$ cat config.mk
export PLATFORM = asap7
export DESIGN_NAME = ram8_ctrl_flat
export DESIGN_NICKNAME = d
export VERILOG_FILES = /design/src/rtl/ram8_pkg.sv /design/src/rtl/ram8_ctrl_if.sv /design/src/rtl/ram8_ctrl.sv /design/src/flat_wrapper.sv
export SDC_FILE = /design/constraint.sdc
export NUM_CORES = 1
export LEC_CHECK = 0
export BUFFER_PORTS_ARGS = -buffer_cell BUFx4_ASAP7_75t_R
export CAP_MARGIN = 20
export CORE_UTILIZATION = 47
export CORNER = WC
export DETAILED_ROUTE_END_ITERATION = 8
export GPL_TIMING_DRIVEN = 0
export HOLD_SLACK_MARGIN = 2.0
export PLACE_DENSITY = 0.82
export REMOVE_ABC_BUFFERS = 1
export SLEW_MARGIN = 5
export SYNTH_ARGS = -nofsm -noshare
export SYNTH_HDL_FRONTEND = slang
export SYNTH_SLANG_ARGS = --single-unit
export TNS_END_PERCENT = 5
$ cat constraint.sdc
# times in ps, capacitances in fF
create_clock -name clk -period 490 [get_ports clk]
set_input_delay 49 -clock clk [delete_from_list [all_inputs] [get_ports clk]]
set_output_delay 49 -clock clk [all_outputs]
set_load 3 [all_outputs]
$ cat src/rtl/ram8_pkg.sv
// Shared constants and FSM state type for the ram8 register file and its
// sequencing front end.
package ram8_pkg;

  localparam int unsigned DW         = 32;
  localparam int unsigned AW         = 3;
  localparam int unsigned RAM8_DEPTH = 8;

  typedef enum logic [2:0] {
    ST_IDLE    = 3'd0,
    ST_WR      = 3'd1,
    ST_RD      = 3'd2,
    ST_RD_HOLD = 3'd3,
    ST_FIN     = 3'd4
  } ram8_ctrl_state_t;

endpackage

$ cat src/rtl/ram8_ctrl_if.sv
// Command, write-data and read-data streams of ram8_ctrl, plus its done/err
// status pulses. The master side is the bus initiator.
interface ram8_ctrl_if #(
  parameter int unsigned DW = ram8_pkg::DW,
  parameter int unsigned AW = ram8_pkg::AW
);

  logic          cmd_valid;
  logic          cmd_ready;
  logic          cmd_write;
  logic [AW-1:0] cmd_addr;
  logic [AW:0]   cmd_len;

  logic          wr_valid;
  logic          wr_ready;
  logic [DW-1:0] wr_data;

  logic          rd_valid;
  logic          rd_ready;
  logic [DW-1:0] rd_data;

  logic          done;
  logic          err;

  modport master (
    output cmd_valid, cmd_write, cmd_addr, cmd_len,
    output wr_valid, wr_data,
    output rd_ready,
    input  cmd_ready, wr_ready, rd_valid, rd_data, done, err
  );

  modport slave (
    input  cmd_valid, cmd_write, cmd_addr, cmd_len,
    input  wr_valid, wr_data,
    input  rd_ready,
    output cmd_ready, wr_ready, rd_valid, rd_data, done, err
  );

endinterface

$ cat src/rtl/ram8_ctrl.sv
// Burst sequencer in front of ram8: turns one accepted command into a run of
// single-word RAM accesses with wrapping address and streamed data.
module ram8_ctrl #(
  parameter int unsigned DW = ram8_pkg::DW,
  parameter int unsigned AW = ram8_pkg::AW
) (
  input  logic          clk,
  input  logic          rst_n,
  ram8_ctrl_if.slave    bus,
  output logic          mem_en,
  output logic          mem_read,
  output logic [AW-1:0] mem_addr,
  output logic [DW-1:0] mem_wdata,
  input  logic [DW-1:0] mem_rdata
);

  import ram8_pkg::*;

  localparam logic [AW:0] MAX_LEN = (AW+1)'(1 << AW);
  localparam logic [AW:0] LEN_ONE = (AW+1)'(1);

  ram8_ctrl_state_t state;
  logic [AW-1:0]    ptr;
  logic [AW:0]      cnt;
  logic [DW-1:0]    rd_q;
  logic             rd_v;
  logic             err_q;

  logic             cmd_fire;
  logic             cmd_legal;
  logic             wr_fire;

  assign cmd_fire  = (state == ST_IDLE) && bus.cmd_valid;
  assign cmd_legal = (bus.cmd_len != '0) && (bus.cmd_len <= MAX_LEN);
  assign wr_fire   = (state == ST_WR) && bus.wr_valid;

  always_ff @(posedge clk) begin
    if (!rst_n) begin
      state <= ST_IDLE;
      ptr   <= '0;
      cnt   <= '0;
      rd_q  <= '0;
      rd_v  <= 1'b0;
      err_q <= 1'b0;
    end else begin
      err_q <= 1'b0;
      case (state)
        ST_IDLE: begin
          if (cmd_fire) begin
            ptr <= bus.cmd_addr;
            cnt <= bus.cmd_len;
            if (cmd_legal) begin
              state <= bus.cmd_write ? ST_WR : ST_RD;
            end else begin
              err_q <= 1'b1;
            end
          end
        end
        ST_WR: begin
          if (bus.wr_valid) begin
            ptr <= ptr + 1'b1;
            cnt <= cnt - 1'b1;
            if (cnt == LEN_ONE) begin
              state <= ST_FIN;
            end
          end
        end
        ST_RD: begin
          rd_q  <= mem_rdata;
          rd_v  <= 1'b1;
          ptr   <= ptr + 1'b1;
          cnt   <= cnt - 1'b1;
          state <= ST_RD_HOLD;
        end
        ST_RD_HOLD: begin
          if (bus.rd_ready) begin
            rd_v  <= 1'b0;
            state <= (cnt == '0) ? ST_FIN : ST_RD;
          end
        end
        ST_FIN: begin
          state <= ST_IDLE;
        end
        default: begin
          state <= ST_IDLE;
        end
      endcase
    end
  end

  // RAM pins are idle-zero so nothing but a live beat ever reaches ram8.
  always_comb begin
    mem_en    = 1'b0;
    mem_read  = 1'b0;
    mem_addr  = '0;
    mem_wdata = '0;
    if (wr_fire) begin
      mem_en    = 1'b1;
      mem_addr  = ptr;
      mem_wdata = bus.wr_data;
    end else if (state == ST_RD) begin
      mem_en   = 1'b1;
      mem_read = 1'b1;
      mem_addr = ptr;
    end
  end

  assign bus.cmd_ready = (state == ST_IDLE);
  assign bus.wr_ready  = (state == ST_WR);
  assign bus.rd_valid  = rd_v;
  assign bus.rd_data   = rd_q;
  assign bus.done      = (state == ST_FIN);
  assign bus.err       = err_q;

  a_rd_stable: assert property (@(posedge clk) disable iff (!rst_n)
    (bus.rd_valid && !bus.rd_ready) |=> (bus.rd_valid && $stable(bus.rd_data)));

  a_err_done_excl: assert property (@(posedge clk) disable iff (!rst_n)
    !(bus.err && bus.done));

  a_mem_busy_only: assert property (@(posedge clk) disable iff (!rst_n)
    mem_en |-> !bus.cmd_ready);

endmodule

$ cat src/flat_wrapper.sv
// flat-port wrapper written by rule: the top's interface ports become plain ports
module ram8_ctrl_flat import ram8_pkg::*;
#(
  parameter int unsigned DW = ram8_pkg::DW,
  parameter int unsigned AW = ram8_pkg::AW
)
  (clk, rst_n, mem_en, mem_read, mem_addr, mem_wdata, mem_rdata, bus_cmd_valid, bus_cmd_write, bus_cmd_addr, bus_cmd_len, bus_wr_valid, bus_wr_data, bus_rd_ready, bus_cmd_ready, bus_wr_ready, bus_rd_valid, bus_rd_data, bus_done, bus_err);
  ram8_ctrl_if #(.DW(DW), .AW(AW)) bus_i ();
  input  logic clk;
  input  logic rst_n;
  output logic mem_en;
  output logic mem_read;
  output logic [AW-1:0] mem_addr;
  output logic [DW-1:0] mem_wdata;
  input  logic [DW-1:0] mem_rdata;
  input wire logic [$bits(bus_i.cmd_valid)-1:0] bus_cmd_valid;
  input wire logic [$bits(bus_i.cmd_write)-1:0] bus_cmd_write;
  input wire logic [$bits(bus_i.cmd_addr)-1:0] bus_cmd_addr;
  input wire logic [$bits(bus_i.cmd_len)-1:0] bus_cmd_len;
  input wire logic [$bits(bus_i.wr_valid)-1:0] bus_wr_valid;
  input wire logic [$bits(bus_i.wr_data)-1:0] bus_wr_data;
  input wire logic [$bits(bus_i.rd_ready)-1:0] bus_rd_ready;
  output wire logic [$bits(bus_i.cmd_ready)-1:0] bus_cmd_ready;
  output wire logic [$bits(bus_i.wr_ready)-1:0] bus_wr_ready;
  output wire logic [$bits(bus_i.rd_valid)-1:0] bus_rd_valid;
  output wire logic [$bits(bus_i.rd_data)-1:0] bus_rd_data;
  output wire logic [$bits(bus_i.done)-1:0] bus_done;
  output wire logic [$bits(bus_i.err)-1:0] bus_err;
  assign bus_i.cmd_valid = bus_cmd_valid;
  assign bus_i.cmd_write = bus_cmd_write;
  assign bus_i.cmd_addr = bus_cmd_addr;
  assign bus_i.cmd_len = bus_cmd_len;
  assign bus_i.wr_valid = bus_wr_valid;
  assign bus_i.wr_data = bus_wr_data;
  assign bus_i.rd_ready = bus_rd_ready;
  assign bus_cmd_ready = bus_i.cmd_ready;
  assign bus_wr_ready = bus_i.wr_ready;
  assign bus_rd_valid = bus_i.rd_valid;
  assign bus_rd_data = bus_i.rd_data;
  assign bus_done = bus_i.done;
  assign bus_err = bus_i.err;
  ram8_ctrl #(.DW(DW), .AW(AW)) u_core (.clk(clk), .rst_n(rst_n), .bus(bus_i), .mem_en(mem_en), .mem_read(mem_read), .mem_addr(mem_addr), .mem_wdata(mem_wdata), .mem_rdata(mem_rdata));
endmodule
### After elaboration in Yosys (flattened, before gate mapping)

Index checks and enable logic that the tools add are counted.

* bits in registers: 44
* bits of input ports: 77
* word-level logic and storage cells: 54

* $add $sub $neg: 2
* magnitude comparators: 1
* equality and inequality tests: 10
* mux-type cells: 23
* reduce and logical (&&, ||, !) cells: 12

Operator list (number)
* $mux 32: 1
* $mux 3: 10
* $pmux 3 s4: 1
* $pmux 4 s3: 1
* $pmux 3 s3: 1
* $mux 4: 2
* $eq 3x2->1 const B: 2
* $ne 2x1->1 const B: 3
* $reduce_and 3->1: 2
* $mux 1: 5
* $reduce_and 5->1: 1
* $eq 4x1->1 const B: 1
* $le 4x4->1 const B: 1
* $logic_not 4->1: 1
* $ne 2x2->1 const B: 2
* $reduce_bool 4->1: 1
* $sub 4x1->4 const B: 1
* $add 3x1->3 const B: 1
* $eq 3x1->1 const B: 1
* $eq 3x3->1 const B: 1
* $logic_and 1x1->1: 3
* $logic_not 3->1: 1
* $reduce_bool 3->1: 1
* $mux 2: 1
* 3 further kinds: 3

### Logic depth before layout (Yosys ltp)

Gate-level depths: netlist of the first run.

* depth after elaboration: 5
* gate-level depth with buffers: 8
* depth with buffers taken out: 6

### Worst setup path after synthesis of the first run

No wires, ideal clock.

* path type: register to output
* from: register u_core.state[1]
* to: output mem_wdata[0]
* data arrival time: 332.0 ps
* slack: 109.0 ps
* stages on the path, launching flop included: 7
* buffers on the path: 2
* cell sequence: DFFHQNx1 > BUFx12f > INVx3 > OR3x1 > INVx1 > BUFx2 > AND3x1

* cells in the longest elaborated chain, start to end: 3

Ends and longest elaborated chain
* from (decl): line ram8_ctrl.sv:22 `ram8_ctrl_state_t state;`
* from (signal assigned): line ram8_ctrl.sv:53 `state <= bus.cmd_write ? ST_WR : ST_RD;`
* from (signal assigned): line ram8_ctrl.sv:78 `state <= (cnt == '0) ? ST_FIN : ST_RD;`
* $eq 3x1->1: line ram8_ctrl.sv:35 `assign wr_fire = (state == ST_WR) && bus.wr_valid;`
* $logic_and 1x1->1: line ram8_ctrl.sv:35
* $mux 32: line ram8_ctrl.sv:97 `if (wr_fire) begin`
* to (decl): line flat_wrapper.sv:14 `output logic [DW-1:0] mem_wdata;`

No other way between the ends.

### Worst setup path after layout of the first run

* from: register u_core.state[1]
* to: output mem_addr[0]

* cells in the longest elaborated chain, start to end: 3
* elaborated cells between the ends (all ways): 5
* those cells by class: eq/ne (2); mux (2); reduce/logical (1)

Ends and longest elaborated chain
* $eq 3x2->1 / $eq 3x1->1 (equally long branches): line ram8_ctrl.sv:101, ram8_ctrl.sv:35
* $mux 3 / $logic_and 1x1->1 (equally long branches): line ram8_ctrl.sv:101, ram8_ctrl.sv:35
* $mux 3 (*): line ram8_ctrl.sv:97
* to (decl): line flat_wrapper.sv:13 `output logic [AW-1:0] mem_addr;`

Mark *: on every way between the ends. The rest lies on a longest branch, timed or not.

==> run metrics, run 1 <==
largest net degree at the start of global routing=45; Post-Syn Area=36.8 sq um; max_cap viols=0; outcome=completed; clock latency on the worst-skew pair=79 ps; fin crit share=97.6%; Placer Congestion=0.554; dpl cells=481; Cells after Synth=318; Distinct cells, synth=25; row cnt=32; Synth top cells by count=44 x BUFx2, 44 x DFFHQNx1, 43 x INVx1, 42 x AND3x1, 35 x OA211x2; worst min-delay path class=primary input to register; worst reg2reg path startpoint=u_core.state[1]; WL M3=433 microns; Die H=10.8 microns; Internal=0.189 mW; Setup TNS Final=0 ps; DP Worst Slack=-49.6 ps; Finished Layout Cells=501; endpoints failing hold=0; f_max=2.09 GHz; CTS tree=built; VDD IR max=1570 uV; Sw Share=31.5%; RSZ-0062 raised after global routing=yes; Overall Global Routing Usage=9.36%; Post-synth ARST share=0%; Seq cells post-synth=44; Setup Skew=7.61 ps; CTS H-tree lvls=2; post-synth top area cell=DFFHQNx1; M2 wire length=312 microns; port buffer count=150; Hold Startpoint=bus_cmd_valid; Warnings, synthesis=1; final hold slack=18.4 ps; CTS sink cnt=44; arrival time at the worst endpoint=429 ps; flop-to-flop setup slack=62 ps; Setup CP Type=register to output port; Inserted Clock Buffers=5; Clock Pin Slew Worst Setup and Hold Paths=59 ps; share of cells above drive strength 1=63.4%; Worst setup startpoint=u_core.state[1]; Initial Util=48.3%; crit-path max FO=8; top-area cell type share of the netlist area=34.9%; initial DRC count=60; area grow syn2layout=41.5%; Static Leak=898 nW; DRC Markers=0; routed len/inst=1.84 microns; clock root buffer=BUFx2; buffer depth of the longest clock path=2; Antenna Diode Count=0; die area=118 sq um; sequential fraction of the synthesis area=34.9%; Slew Limit Fails=0; Vias/cell=6.38; Synth area leaders=DFFHQNx1 35%, OA211x2 11%, AND3x1 10%; max_slew headroom=50.9%; Hold-fix buffers, CTS=0; Combinational Power Share=45.0%; remaining global-route overflow=0; dominant synthesized flop cell=DFFHQNx1; crit end category=output port; Post-DRT Antenna Nets=0; syn_area_per_cell=0.116 sq um; # nets final=514; Worst setup SP type=register; min Tclk post-route=478 ps; Switching Power=0.0872 mW; Top Ports=151; sequential power share=39.7%; setup ws final=11.9 ps; Core ar.=76.0 sq um; final WL=922 microns; required time of the critical path=441 ps; post-DP HPWL=692 microns; WL M4=68 microns; vias after detailed routing=3,195; number of global-route vias before repair=3,128; measured slew at the worst slew-check pin=157 ps; pwr/cell area=5330 nW/um^2; Die X=10.8 microns; first-pass GRT wire length=1470 microns; DR pass1 iterations=2; final setup vio count=0; Clock Power Share=15.2%
==> worst paths after layout <==
check                   endpoint  depth (start not counted)
max                  mem_addr[0]                          9
min reg2reg  u_core.bus.rd_valid                          2
min               u_core.bus.err                          3
max reg2reg        u_core.ptr[2]                          6
==> power by group through the flow <==
| stage | logic, mW | registers [mW] | clock network, mW |
|---|---|---|---|
| detailed placement | 0.118 | 0.115 | 0 |
| floorplan | 0.0731 | 0.114 | 0 |
| global placement | 0.114 | 0.115 | 0 |
| global route | 0.130 | 0.111 | 0.0446 |
| finish | 0.125 | 0.110 | 0.0423 |
| CTS | 0.123 | 0.110 | 0.0429 |
==> cell type report <==
class / count / area [sq um]
Inverter: 44 / 2.03
Fill cell: 435 / 24.0
Tap cell: 64 / 1.87
Sequential cell: 44 / 12.9
Timing Repair Buffer: 166 / 17.1
Multi-Input combinational cell: 176 / 17.5
Clock buffer: 7 / 0.642
==> timing repair <==
action,4_1_cts,5_1_grt
cloned,2,0
endpoints found under the hold margin,0,0
gates resized for setup,11,8
setup buffers,11,1
endpoints found under the setup margin,38,17
pin swaps,2,1
==> cells by family (layout without fill, tap and decap cells) <==
kind of cell           after synthesis  after routing  synth area share (%)
flip-flops                          44             44                  34.9
XOR/XNOR                             2              2                 0.873
AND/OR/NAND/NOR                    109            110                  27.0
AO/OA/AOI/OAI                       64             64                  19.2
buffers and inverters               99            217                  18.1
==> per-layer routing <==
layer  GRT usage, %  vias to the layer above  share of wire (%)
M1                -                     1251                  -
M2             18.1                     1588                 34
M3             18.2                      222                 47
M4             3.41                      134                7.4
M5             6.42                        0                 12
M6                0                        0                  0
M7                0                        -                  0
==> worst max-delay path, stage by stage (launching register included) <==
cell	delay, ps
DFFHQNx2	105
INVx4	14
OR3x1	52
INVx2	19
BUFx6f	27
BUFx12f	25
AND2x4	28
NOR2x2	21
NOR2x1	24
BUFx6f	31
==> registers in the layout, indices dropped and copies added, names as in the netlist <==
| signal | cells |
|---|---|
| u_core.bus.err | 1 |
| u_core.bus.rd_data | 32 |
| u_core.bus.rd_valid | 1 |
| u_core.cnt | 4 |
| u_core.ptr | 3 |
| u_core.state | 3 |
==> cells in the final DEF (no fill, tap or decap), drive strengths merged <==
| master | netlist | final |
|---|---|---|
| OR2 | 28 | 28 |
| INV | 44 | 44 |
| NAND2 | 4 | 5 |
| OA211 | 35 | 35 |
| OR4 | 1 | 1 |
| OA21 | 17 | 17 |
| BUF | 55 | 173 |
| NOR2 | 14 | 14 |
| NOR3 | 1 | 1 |
| OR3 | 5 | 5 |
| AND2 | 11 | 11 |
| AND3 | 43 | 43 |
| AND5 | 2 | 2 |
| DFFHQN | 44 | 44 |
| OA222 | 1 | 1 |
| AO21 | 8 | 8 |
| AOI21 | 3 | 3 |
| XOR2 | 2 | 2 |
==> per-stage QoR <==
step | instance area (sq um) | utilization, % | total power, mW
3_5_place_dp | 50.0 | 65.7 | 0.234
6_report | 52.0 | 68.4 | 0.277
2_1_floorplan | 32.1 | - | 0.187
4_1_cts | 51.6 | 67.9 | 0.276
5_1_grt | 52.0 | 68.4 | 0.286
3_3_place_gp | 49.2 | 64.7 | 0.229
No activity file was read; power rests on OpenSTA's default activity.
==> run 2, diff against run 1 <==
--- a/config.mk
+++ b/config.mk
@@ -9,3 +9,3 @@
 export CAP_MARGIN = 20
-export CORE_UTILIZATION = 47
+export CORE_UTILIZATION = 27
 export CORNER = WC
@@ -14,3 +14,2 @@
 export HOLD_SLACK_MARGIN = 2.0
-export PLACE_DENSITY = 0.82
 export REMOVE_ABC_BUFFERS = 1
==> constraint.sdc (replaced) <==
# times in ps, capacitances in fF
create_clock -name clk -period 490 [get_ports clk]
set_input_delay 24.5 -clock clk [delete_from_list [all_inputs] [get_ports clk]]
set_output_delay 24.5 -clock clk [all_outputs]
set_load 3 [all_outputs]
==> run 2 against run 1 <==
Critical path depth decreased by 1. Global-route usage decreased by 3.4 points. Via count decreased by 4.3%. Die area increased by 59%. Final area increased by 1.4%. Sequential share of layout area decreased by 0.34 points. Routed wire length increased by 0.54%. Register-to-register slack improved by 11 ps. Largest cell class unchanged.
==> run metrics, run 2 (synthesis results as in run 1) <==
Setup CP Type=register to output port (unchanged); final setup vio count=0 (unchanged); outcome=completed (unchanged); # nets final=513 (was 514); clock root buffer=BUFx4 (was BUFx2); Setup Skew=5.61 ps (was 7.61 ps); commonest non-fill, non-tap cells in the layout=155 x BUFx4, 42 x AND3x1, 41 x INVx1, 41 x DFFHQNx1, 35 x OA211x2 (was 146 x BUFx4, 42 x AND3x1, 41 x DFFHQNx1); Overall Global Routing Usage=5.93% (was 9.36%); required time of the critical path=466 ps (was 441 ps); crit-path max FO=13 (was 8); post-DP HPWL=703 microns (was 692 microns); row cnt=42 (was 32); endpoints failing hold=0 (unchanged); Die H=13.7 microns (was 10.8 microns); Core ar.=132 sq um (was 76.0 sq um); Clock Pin Slew Worst Setup and Hold Paths=38 ps (was 59 ps); Placer Congestion=0.563 (was 0.554); remaining global-route overflow=0 (unchanged); flop-to-flop setup slack=72 ps (was 62 ps); CTS sink cnt=44 (unchanged); number of global-route vias before repair=2,961 (was 3,128); Final Util=40.1% (was 68.4%); Post-DRT Antenna Nets=0 (unchanged); Antenna Diode Count=0 (unchanged); max_slew headroom=43.0% (was 50.9%); DR pass1 iterations=2 (unchanged); RSZ-0062 raised after global routing=no (was yes); crit end category=output port (unchanged); VDD IR max=1440 uV (was 1570 uV); crit path to=mem_addr[0] (unchanged); routed len/inst=1.78 microns (was 1.84 microns); fin crit share=95.9% (was 97.6%); min Tclk post-route=470 ps (was 478 ps); max_cap viols=0 (unchanged); post-place instance area=50.4 sq um (was 50.0 sq um); first-pass GRT wire length=1410 microns (was 1470 microns); Vias/cell=5.87 (was 6.38); max reg flops=32 (unchanged); port buffer count=150 (unchanged); Power, Total=0.298 mW (was 0.277 mW); Slew Limit Fails=0 (unchanged); final non-filler cell area=52.7 sq um (was 52.0 sq um); Reg-to-Reg End=u_core.ptr[2] (unchanged); CTS H-tree lvls=2 (unchanged); Setup TNS Final=0 ps (unchanged); initial DRC count=56 (was 60); Fillers=651 (was 435); vias after detailed routing=3,059 (was 3,195); Worst Reg-to-Reg Cells=6 (unchanged); Worst setup startpoint=u_core.state[1] (unchanged); clock latency on the worst-skew pair=82 ps (was 79 ps); Die X=13.7 microns (was 10.8 microns); f_max=2.13 GHz (was 2.09 GHz); area grow syn2layout=43.5% (was 41.5%); Static Leak=888 nW (was 898 nW); Top Ports=151 (unchanged); CTS tree=built (unchanged); Worst setup SP type=register (unchanged); buffer depth of the longest clock path=2 (unchanged); pwr/cell area=5650 nW/um^2 (was 5330 nW/um^2); measured slew at the worst slew-check pin=182 ps (was 157 ps); share of cells above drive strength 1=63.2% (was 63.4%); arrival time at the worst endpoint=445 ps (was 429 ps); die area=187 sq um (was 118 sq um); largest net degree at the start of global routing=45 (unchanged); Initial Util=27.9% (was 48.3%); final WL=927 microns (was 922 microns); most common cell after layout, fill and taps aside=BUFx4 (unchanged); DRC Markers=0 (unchanged); worst reg2reg path startpoint=u_core.state[1] (unchanged); Inserted Clock Buffers=5 (unchanged); worst min-delay path class=primary input to register (unchanged)
==> run 2: changes by cell type in the layout (fill, tap and decap cells not counted), moves of 2 or more <==
| cell | delta |
|---|---|
| BUFx2 | -3 |
| INVx2 | -2 |
| BUFx3 | -4 |
| INVx3 | +2 |
| BUFx4 | +9 |
| BUFx6f | -2 |
==> run 2: worst min path at each step <==
stage               depth (start not counted)           from                  end
floorplan                                   1          rst_n  u_core.bus.rd_valid
CTS                                         4   bus_rd_ready      u_core.state[1]
detailed placement                          3  bus_cmd_valid       u_core.bus.err
global route                                4   bus_rd_ready      u_core.state[1]
global placement                            3  bus_cmd_valid       u_core.bus.err
finish                                      4   bus_rd_ready      u_core.state[1]
==> run 2: cell type report <==
| class | instances | area (sq um) | share of cell area [%] |
|---|---|---|---|
| repair buffers | 165 | 16.7 | 31.7 |
| multi-input cells | 176 | 17.4 | 33.0 |
| clock inverters | 1 | 0.0729 | 0.138 |
| clock buffers | 7 | 1.15 | 2.18 |
| well taps | 84 | 2.45 | 4.64 |
| inverters | 44 | 2.03 | 3.84 |
| flip-flops and latches | 44 | 12.9 | 24.4 |
==> run 2: timing repair <==
action	in CTS	in global routing
endpoints found under the setup margin	38	5
hold buffers	6	0
hold endpoints to repair	5	0
pin swaps	1	1
gates resized for setup	7	1
setup buffers	5	1
cloned	1	0
==> run 2: where the power goes <==
group	switching, mW	internal, mW	total [mW]	leakage [nW]
clock network	0.0285	0.0378	0.0663	23.5
registers	0.00670	0.103	0.110	117
logic	0.0537	0.0674	0.122	747
total	0.0889	0.208	0.298	888
==> run 2: critical path, stage by stage (launching register included) <==
cell and delay, ps:
DFFHQNx2 108, INVx4 30, OR3x1 42, INVx3 16, BUFx6f 33, AND2x2 37
NOR2x2 25, NOR2x1 20, BUFx4 49
==> run 2: stage by stage <==
step           setup slack, ps  std cells  hold WS (ps)
2_1_floorplan            -53.1        263          29.5
6_report                  20.1        521          12.0
3_3_place_gp              -162        497          89.2
4_1_cts                   2.54        520          9.81
5_1_grt                  0.531        521          11.3
3_5_place_dp             -37.0        500          89.8
==> run 2: routing by layer <==
metal | wire length [microns] | track usage, % | part of all wire, %
M7 | 0 | 0 | 0
M2 | 348 | 12.8 | 38
M6 | 0 | 0 | 0
M4 | 68 | 2.09 | 7.3
M3 | 406 | 10.7 | 44
M5 | 102 | 3.73 | 11
==> run 3, diff against run 2 <==
- SETUP_SLACK_MARGIN: not set -> 50.0
==> run 3 against run 2 <==
Count of clock-buffer cells in the layout unchanged. Combinational power is essentially flat. First-iteration DRC count fell by 5.4%. Critical endpoint is now mem_wdata[25]. Final area increased by 1.4%. Largest cell class unchanged. Highest routed layer unchanged. Routed wire length rose by 1.1%.
==> run metrics, run 3 (synthesis results as in run 1) <==
outcome=completed (unchanged); clock root buffer=BUFx4 (unchanged); CP delay by family, top=buffers and inverters (unchanged); Static Leak=909 nW (was 888 nW); post-DP HPWL=703 microns (unchanged); final setup vio count=0 (unchanged); Setup TNS Final=0 ps (unchanged); number of global-route vias before repair=3,023 (was 2,961); Die H=13.7 microns (unchanged); Reg-to-Reg End=u_core.ptr[0] (was u_core.ptr[2]); CTS tree=built (unchanged); Fillers=657 (was 651); Worst Reg-to-Reg Cells=7 (was 6); # nets final=520 (was 513); Slew Limit Fails=0 (unchanged); Setup CP Type=register to output port (unchanged); clock latency on the worst-skew pair=83 ps (was 82 ps); Antenna Diode Count=0 (unchanged); Worst setup SP type=register (unchanged); DRC Markers=0 (unchanged); measured slew at the worst slew-check pin=181 ps (was 182 ps); final WL=937 microns (was 927 microns); arrival time at the worst endpoint=410 ps (was 445 ps); fin crit share=88.7% (was 95.9%); Final Util=40.6% (was 40.1%); VDD IR max=1450 uV (was 1440 uV); Crit-path slowest cell=DFFHQNx2 (unchanged); worst reg2reg path startpoint=u_core.state[0] (was u_core.state[1]); RSZ-0062 raised after global routing=yes (was no); Core ar.=132 sq um (unchanged); most common cell after layout, fill and taps aside=BUFx4 (unchanged); Setup Skew=5.45 ps (was 5.61 ps); routed len/inst=1.77 microns (was 1.78 microns); max_cap viols=0 (unchanged); Finished Layout Cells=528 (was 521); vias after detailed routing=3,094 (was 3,059); CTS sink cnt=44 (unchanged); max_slew headroom=43.3% (was 43.0%); Initial Util=27.9% (unchanged); flop-to-flop setup slack=66 ps (was 72 ps); Inserted Clock Buffers=5 (unchanged); Worst Hold Depth=4 (unchanged); min Tclk post-route=434 ps (was 470 ps); largest net degree at the start of global routing=45 (unchanged); area grow syn2layout=45.5% (was 43.5%); Die X=13.7 microns (unchanged); Post-DRT Antenna Nets=0 (unchanged); worst path cell trace=INVx4 -> OR3x1 -> INVx3 -> BUFx6f -> BUFx2 -> AND3x1 -> BUFx4 (was INVx4 -> OR3x1 -> INVx3 -> BUFx6f -> AND2x2 -> NOR2x2 -> NOR2x1 -> BUFx4); Top Ports=151 (unchanged); required time of the critical path=466 ps (about the same); commonest non-fill, non-tap cells in the layout=152 x BUFx4, 42 x AND3x1, 41 x DFFHQNx1 (was 155 x BUFx4, 42 x AND3x1, 41 x INVx1, 41 x DFFHQNx1, 35 x OA211x2); share of cells above drive strength 1=64.2% (was 63.2%); Worst setup startpoint=u_core.state[1] (unchanged); dpl cells=500 (unchanged); CTS H-tree lvls=2 (unchanged); initial DRC count=53 (was 56); hold worst-path end=u_core.state[1] (unchanged); endpoints failing hold=0 (unchanged); crit-path max FO=5 (was 13); port buffer count=150 (unchanged); Placer Congestion=0.563 (unchanged); WP buf/inv=5 (was 4); crit end category=output port (unchanged); Power, Total=0.301 mW (was 0.298 mW); CP peak stage delay=99 ps (was 108 ps); pwr/cell area=5630 nW/um^2 (was 5650 nW/um^2); final hold slack=11.0 ps (was 12.0 ps); first-pass GRT wire length=1440 microns (was 1410 microns); buffer depth of the longest clock path=2 (unchanged); remaining global-route overflow=0 (unchanged); worst min-delay path class=primary input to register (unchanged); Vias/cell=5.86 (was 5.87); DR pass1 iterations=2 (unchanged); Clock Pin Slew Worst Setup and Hold Paths=39 ps (was 38 ps); Hold Startpoint=bus_rd_ready (unchanged); die area=187 sq um (unchanged); max reg flops=32 (unchanged); row cnt=42 (unchanged); f_max=2.30 GHz (was 2.13 GHz); Overall Global Routing Usage=6.03% (was 5.93%)
-- run 3: what timing repair did --
item / CTS / global route
gates resized for setup: 12 / 5
setup buffers: 13 / 0
cloned: 1 / 0
pin swaps: 2 / 1
hold buffers: 6 / 0
endpoints found under the hold margin: 5 / 0
endpoints found under the setup margin: 62 / 20
-- run 3: final cells by class --
| class | instances | area, sq um | area share [%] |
|---|---|---|---|
| Inverter | 44 | 2.06 | 3.84 |
| Clock buffer | 7 | 1.15 | 2.15 |
| Sequential cell | 44 | 12.9 | 24.1 |
| Tap cell | 84 | 2.45 | 4.58 |
| Timing Repair Buffer | 172 | 17.4 | 32.4 |
| Multi-Input combinational cell | 176 | 17.5 | 32.8 |
| Clock inverter | 1 | 0.0729 | 0.136 |
-- run 3: how the worst max path moves through the flow --
stage	to	slack, ps	cells past startpoint
2_1_floorplan	mem_en	-53	6
3_3_place_gp	mem_addr[2]	-162	6
3_5_place_dp	mem_addr[2]	-37	8
4_1_cts	mem_addr[2]	49	8
5_1_grt	mem_wdata[30]	42	7
6_report	mem_wdata[25]	56	7
-- run 3: worst min-delay path: cells and delay by family --
| family | cells | cell delay [ps] |
|---|---|---|
| compound gates | 1 | 33 |
| simple gates | 1 | 24 |
| buf+inv | 2 | 38 |
-- run 3: power breakdown --
part	switching, mW	total [mW]	internal [mW]	leakage (nW)
registers	0.00654	0.110	0.103	117
logic	0.0548	0.125	0.0692	768
clock network	0.0288	0.0666	0.0378	23.5
-- run 3: routing by layer --
metal | part of all wire [%] | up-vias | GRT usage [%] | wire [microns]
M1 | - | 1264 | - | -
M6 | 0 | 0 | 0 | 0
M5 | 11 | 0 | 3.73 | 103
M7 | 0 | - | 0 | 0
M2 | 37 | 1511 | 13.0 | 350
M3 | 44 | 199 | 11.0 | 410
M4 | 7.7 | 120 | 2.09 | 72
-- run 3: stage by stage --
step / setup WS, ps / cell area, sq um
2_1_floorplan: -53.1 / 32.1
3_3_place_gp: -162 / 49.8
3_5_place_dp: -37.0 / 50.4
4_1_cts: 49.3 / 53.3
5_1_grt: 42.1 / 53.5
6_report: 55.5 / 53.5
